### config.mk
export PLATFORM = ihp-sg13g2
export DESIGN_NAME = merger_out_buffer
export DESIGN_NICKNAME = d
export VERILOG_FILES = /design/src/rtl/merger_out_buffer.sv
export SDC_FILE = /design/constraint.sdc
export NUM_CORES = 2
export LEC_CHECK = 0
export ABC_AREA = 0
export BUFFER_PORTS_ARGS = -buffer_cell sg13g2_buf_2
export CAP_MARGIN = 25
export CORE_UTILIZATION = 61
export DETAILED_ROUTE_END_ITERATION = 10
export GPL_TIMING_DRIVEN = 0
export PLACE_DENSITY_LB_ADDON = 0.08
export SYNTH_ARGS = -nofsm -noshare
export SYNTH_HDL_FRONTEND = slang
export SYNTH_SLANG_ARGS = --single-unit
export TNS_END_PERCENT = 10
### constraint.sdc
create_clock -name i_clk -period 2.9 [get_ports i_clk]
set_clock_uncertainty 0.1 [all_clocks]
set_input_delay 0.29 -clock i_clk [delete_from_list [all_inputs] [get_ports i_clk]]
set_output_delay 0.29 -clock i_clk [all_outputs]
set_load 0.005 [all_outputs]
### src/rtl/merger_out_buffer.sv
// rtl/merger_out_buffer.sv - output FIFO behind a 2-tuple merger with slack-ready, sort check and run counting
module merger_out_buffer #(
    parameter int DATA_WIDTH = 128,
    parameter int KEY_WIDTH  = 80,
    parameter int DEPTH      = 16,
    parameter int SLACK      = 4
) (
    input  logic                        i_clk,
    input  logic                        i_rst,
    input  logic [2*DATA_WIDTH-1:0]     i_data,
    input  logic                        i_write,
    output logic                        o_ready,
    output logic [2*DATA_WIDTH-1:0]     o_data,
    output logic                        o_empty,
    input  logic                        i_read,
    output logic [$clog2(DEPTH):0]      o_count,
    output logic                        o_run_done,
    output logic [15:0]                 o_runs,
    output logic                        o_overrun,
    output logic                        o_underrun,
    output logic                        o_order_err
);

    localparam int AW = $clog2(DEPTH);
    localparam int CW = AW + 1;
    localparam logic [CW-1:0] FULL      = CW'(DEPTH);
    localparam logic [CW-1:0] READY_MAX = CW'(DEPTH - SLACK);

    logic [2*DATA_WIDTH-1:0] mem_q [DEPTH];

    logic [AW-1:0]        wr_ptr_q, wr_ptr_d;
    logic [AW-1:0]        rd_ptr_q, rd_ptr_d;
    logic [CW-1:0]        count_q, count_d;
    logic                 ready_q, ready_d;
    logic                 run_done_q, run_done_d;
    logic [15:0]          runs_q, runs_d;
    logic                 overrun_q, overrun_d;
    logic                 underrun_q, underrun_d;
    logic                 order_err_q, order_err_d;
    logic [KEY_WIDTH-1:0] last_key_q, last_key_d;
    logic                 last_valid_q, last_valid_d;

    logic                 rd_acc, wr_acc;
    logic                 in_term, head_term;
    logic [KEY_WIDTH-1:0] key0, key1;

    always_comb begin
        key0      = i_data[KEY_WIDTH-1:0];
        key1      = i_data[DATA_WIDTH+KEY_WIDTH-1:DATA_WIDTH];
        in_term   = (i_data[DATA_WIDTH-1:0] == '0);
        head_term = (mem_q[rd_ptr_q][DATA_WIDTH-1:0] == '0);
        rd_acc    = i_read && (count_q != '0);
        // A full buffer still takes a write when the head leaves in the same cycle.
        wr_acc    = i_write && ((count_q != FULL) || rd_acc);
    end

    always_comb begin
        wr_ptr_d     = wr_ptr_q;
        rd_ptr_d     = rd_ptr_q;
        count_d      = count_q;
        overrun_d    = overrun_q;
        underrun_d   = underrun_q;
        order_err_d  = order_err_q;
        last_key_d   = last_key_q;
        last_valid_d = last_valid_q;
        run_done_d   = 1'b0;
        runs_d       = runs_q;

        if (wr_acc)
            wr_ptr_d = wr_ptr_q + 1'b1;
        if (rd_acc)
            rd_ptr_d = rd_ptr_q + 1'b1;

        case ({wr_acc, rd_acc})
            2'b10:   count_d = count_q + 1'b1;
            2'b01:   count_d = count_q - 1'b1;
            default: count_d = count_q;
        endcase

        if (i_write && !wr_acc)
            overrun_d = 1'b1;
        if (i_read && !rd_acc)
            underrun_d = 1'b1;

        // Terminators reset the run; other beats are checked within and across beats.
        if (wr_acc) begin
            if (in_term) begin
                last_valid_d = 1'b0;
            end else begin
                if ((key0 > key1) || (last_valid_q && (key0 < last_key_q)))
                    order_err_d = 1'b1;
                last_key_d   = key1;
                last_valid_d = 1'b1;
            end
        end

        if (rd_acc && head_term) begin
            run_done_d = 1'b1;
            runs_d     = runs_q + 16'd1;
        end

        ready_d = (count_d <= READY_MAX);
    end

    always_ff @(posedge i_clk) begin
        if (wr_acc)
            mem_q[wr_ptr_q] <= i_data;
    end

    always_ff @(posedge i_clk) begin
        if (i_rst) begin
            wr_ptr_q     <= '0;
            rd_ptr_q     <= '0;
            count_q      <= '0;
            ready_q      <= 1'b0;
            run_done_q   <= 1'b0;
            runs_q       <= '0;
            overrun_q    <= 1'b0;
            underrun_q   <= 1'b0;
            order_err_q  <= 1'b0;
            last_key_q   <= '0;
            last_valid_q <= 1'b0;
        end else begin
            wr_ptr_q     <= wr_ptr_d;
            rd_ptr_q     <= rd_ptr_d;
            count_q      <= count_d;
            ready_q      <= ready_d;
            run_done_q   <= run_done_d;
            runs_q       <= runs_d;
            overrun_q    <= overrun_d;
            underrun_q   <= underrun_d;
            order_err_q  <= order_err_d;
            last_key_q   <= last_key_d;
            last_valid_q <= last_valid_d;
        end
    end

    assign o_ready     = ready_q;
    assign o_data      = mem_q[rd_ptr_q];
    assign o_empty     = (count_q == '0);
    assign o_count     = count_q;
    assign o_run_done  = run_done_q;
    assign o_runs      = runs_q;
    assign o_overrun   = overrun_q;
    assign o_underrun  = underrun_q;
    assign o_order_err = order_err_q;

endmodule

==> results.txt <==
Clock Root Buffer - buf_16
Synth warn - 1
DRT iter0 DRCs - 14695
Final setup fails - 1210
Worst-Margin Slew - 1798 ps
Gr usage total - 22.11%
Commonest non-fill, non-tap cell in the layout - tiehi
Synthesized cell area - 357000 µm²
Metal4 Use GR - 7.572%
Post-Layout Cell Count - 20655
RSZ-0062 raised after global routing - yes
Critical Path RT - 3230 ps
Critical Path Sink Type - flip-flop
Die area - 640100 µm²
Core Area - 583800 µm²
Num rows - 202
Pins over their fanout limit - 7
Avg WL per Cell - 56.08 µm
Most frequent cells in the layout - tiehi (4215), dfrbpq_1 (4211), mux2_1 (3480)
Final Cell Area - 459300 µm²
Register area share after synthesis - 57.84%
Via count - 143103
Fillers - 19457
CTS H-Tree Depth - 7
Main flop type after synthesis - dfrbpq_1
Hold Crit Start - mem_q[0][32]$_DFFE_PP_
Port Buffer Count - 302
Clock Sink Count - 4215
Hold Path Depth - 2
Worst skew pair latency - 570 ps
Post-detail-place hpwl - 878900 µm
Number of global-route vias before repair - 137462
Failing checks - fanout limit, setup timing
Routed wire length - 1158000 µm
Busiest grt layer - Metal2
CP max FO - 8
Gr ovfl total - 0
Syn-to-layout area delta - 28.64%
# Taps - 0
Routing usage on Metal3 - 34.77%
Top-Level Pins - 543
Clock Tree Buf Depth - 5
Pin count of the biggest net entering global routing - 17
Max-slew violation count - 0
Worst IR Drop VDD - 14.89 mV
Peak Freq - 0.2557 GHz
FF-to-FF path depth - 19
Power density cells - 404.1 nW/µm²
Cell at the slowest stage of the critical path - nand4_1
Hold WS - 182.7 ps
DRC errors left - 0
Pre-antenna DRT Iters - 5
CP cell instances - buf_2, buf_2, buf_8, buf_4, buf_8, buf_8, buf_8, mux4_1, mux4_1, buf_1, nor4_2, and4_1, and4_1, nand4_1, buf_2, buf_1, nor3_2, xnor2_1, nor2_1
Hold Crit Class - reg -> reg
Hold path endpoint - mem_q[0][32]$_DFFE_PP_
Initial core utilization - 61.15%
Inserted Clock Buffers - 724
Setup WS post-layout - -1011 ps
Crit path kind - reg -> reg
Status - complete, but fails checks
Relative slew slack - 28.29%
Layout net count - 20869
Placed Area - 400000 µm²
Post-DR vias/cell - 6.928
Hold Vio Cnt, Final - 0
Metal2 Use GR - 45.93%
Mean area per synthesized cell - 26.64 µm²
Synthesized instance count - 13403
LEAKAGE - 12160 nW
Min Tclk post-route - 3911 ps
Initial antenna violation count - 70
Final GP Congestion - 0.5707
Worst path max stage delay - 690 ps
Register bit total from synthesis - 4215
Max-cap check violation count - 0
Share of post-route cells with drive strength above 1 - 12.85%
Final ANT Viol Nets - 0
Worst R2R End - o_runs[4]$_SDFFE_PP0P_
Inst Count DP - 19163
Die height - 800.0 µm
Cell repeated most along the worst path - buf_8
Arrival time worst endpoint - 4240 ps
R2r setup slk - -1010 ps
Die boundary width - 800.0 µm
Post-synth cell types - 36
Startpoint types - flip-flop
Crit share post-route - 134.8%
First-pass GRT wire length - 1483000 µm
Clock transition at path regs - 20 ps
Util after Layout - 78.66%
CTS tree - built
cell type report:
type	instances	area, µm²	area share, %
buffer	1533	19640	4.277
clock inverter	1	5.443	0.001185
tie	4215	30590	6.661
multi-input combinational	7541	134800	29.34
sequential	4215	206500	44.96
inverter	85	475.4	0.1035
antenna	32	174.2	0.03793
clock buffer	739	33520	7.299
timing repair buffer	2294	33610	7.317
registers in the layout (all words and copies together) (netlist names), named ones only:
register	cells
mem_q	4096
o_ready	1
last_valid_q	1
o_count	5
o_overrun	1
o_order_err	1
rd_ptr_q	4
wr_ptr_q	4
o_underrun	1
o_runs	16
o_run_done	1
last_key_q	80
synthesized netlist by cell type, drive strengths merged, types with 32 or more instances:
master | count | area share (%)
a21oi | 167 | 0.42
a221oi | 34 | 0.14
and2 | 35 | 0.089
buf | 1561 | 4.4
dfrbpq | 4215 | 58
inv | 85 | 0.13
mux2 | 3497 | 18
mux4 | 1194 | 13
nand2 | 899 | 1.8
nand2b | 215 | 0.55
nand3 | 48 | 0.12
nand4 | 43 | 0.13
nor2 | 123 | 0.25
nor2b | 102 | 0.26
nor3 | 32 | 0.081
nor4 | 97 | 0.33
o21ai | 857 | 2.2
xnor2 | 51 | 0.21
xor2 | 36 | 0.15
metrics by stage:
step                total power, mW  setup TNS (ps)  setup WS [ps]
floorplan                     107.6               0          570.9
global placement              119.2         -407300          -2472
finish                        185.6         -201560          -1011
global route                  188.3         -415760         -992.3
CTS                           181.2         -240690         -953.2
detailed placement            121.4        -1036950          -5412
timing repair:
item / CTS / global route
resized for setup: 1600 / 400
setup buffers: 329 / 244
endpoints found under the setup margin: 1089 / 2316
pin swaps: 55 / 45
hold buffers: 183 / 15
hold endpoints to repair: 1344 / 33
report_power, final:
group | internal (mW) | switching [mW] | total [mW]
clock network | 37.1 | 19.0 | 56.1
registers | 89.3 | 2.85 | 92.1
logic | 19.2 | 18.2 | 37.3
per-layer routing:
metal	vias to the layer above	share of wire (%)	wire length [µm]
Metal1	63754	-	-
Metal2	69639	42	484300
Metal3	8774	43	494000
Metal4	936	13	154400
Metal5	-	2.2	25600
logic make-up (layout without fill, tap and decap cells):
logic type / Yosys count / in the layout / synth area share (%)
buffers and inverters: 1646 / 4652 / 4.523
flip-flops: 4215 / 4215 / 57.84
AO/OA/AOI/OAI: 1094 / 1094 / 2.856
AND/OR/NAND/NOR: 1669 / 1669 / 3.914
XOR/XNOR: 87 / 87 / 0.3537
other: 1 / 4247 / 0.002033
multiplexers: 4691 / 4691 / 30.51
worst max path at each step:
| stage | start | to | slack, ps | depth (start not counted) |
|---|---|---|---|---|
| 6_report | flip-flop | o_runs[4]$_SDFFE_PP0P_ | -1010 | 19 |
| 5_1_grt | flip-flop | o_runs[4]$_SDFFE_PP0P_ | -990 | 19 |
| 4_1_cts | flip-flop | o_runs[6]$_SDFFE_PP0P_ | -950 | 20 |
| 3_5_place_dp | flip-flop | o_data[252] | -5410 | 19 |
| 3_3_place_gp | i_data[90] | last_key_q[60]$_SDFFE_PP0P_ | -2470 | 10 |
| 2_1_floorplan | flip-flop | o_runs[9]$_SDFFE_PP0P_ | 570 | 14 |
critical path, delay by kind of cell, from the launching register on:
kind | cells | cell delay (ps)
simple gates | 6 | 1480
buf+inv | 10 | 1400
flops | 1 | 240
xor+xnor | 1 | 120
mux | 2 | 430
Power figures use the tool's default switching activity.
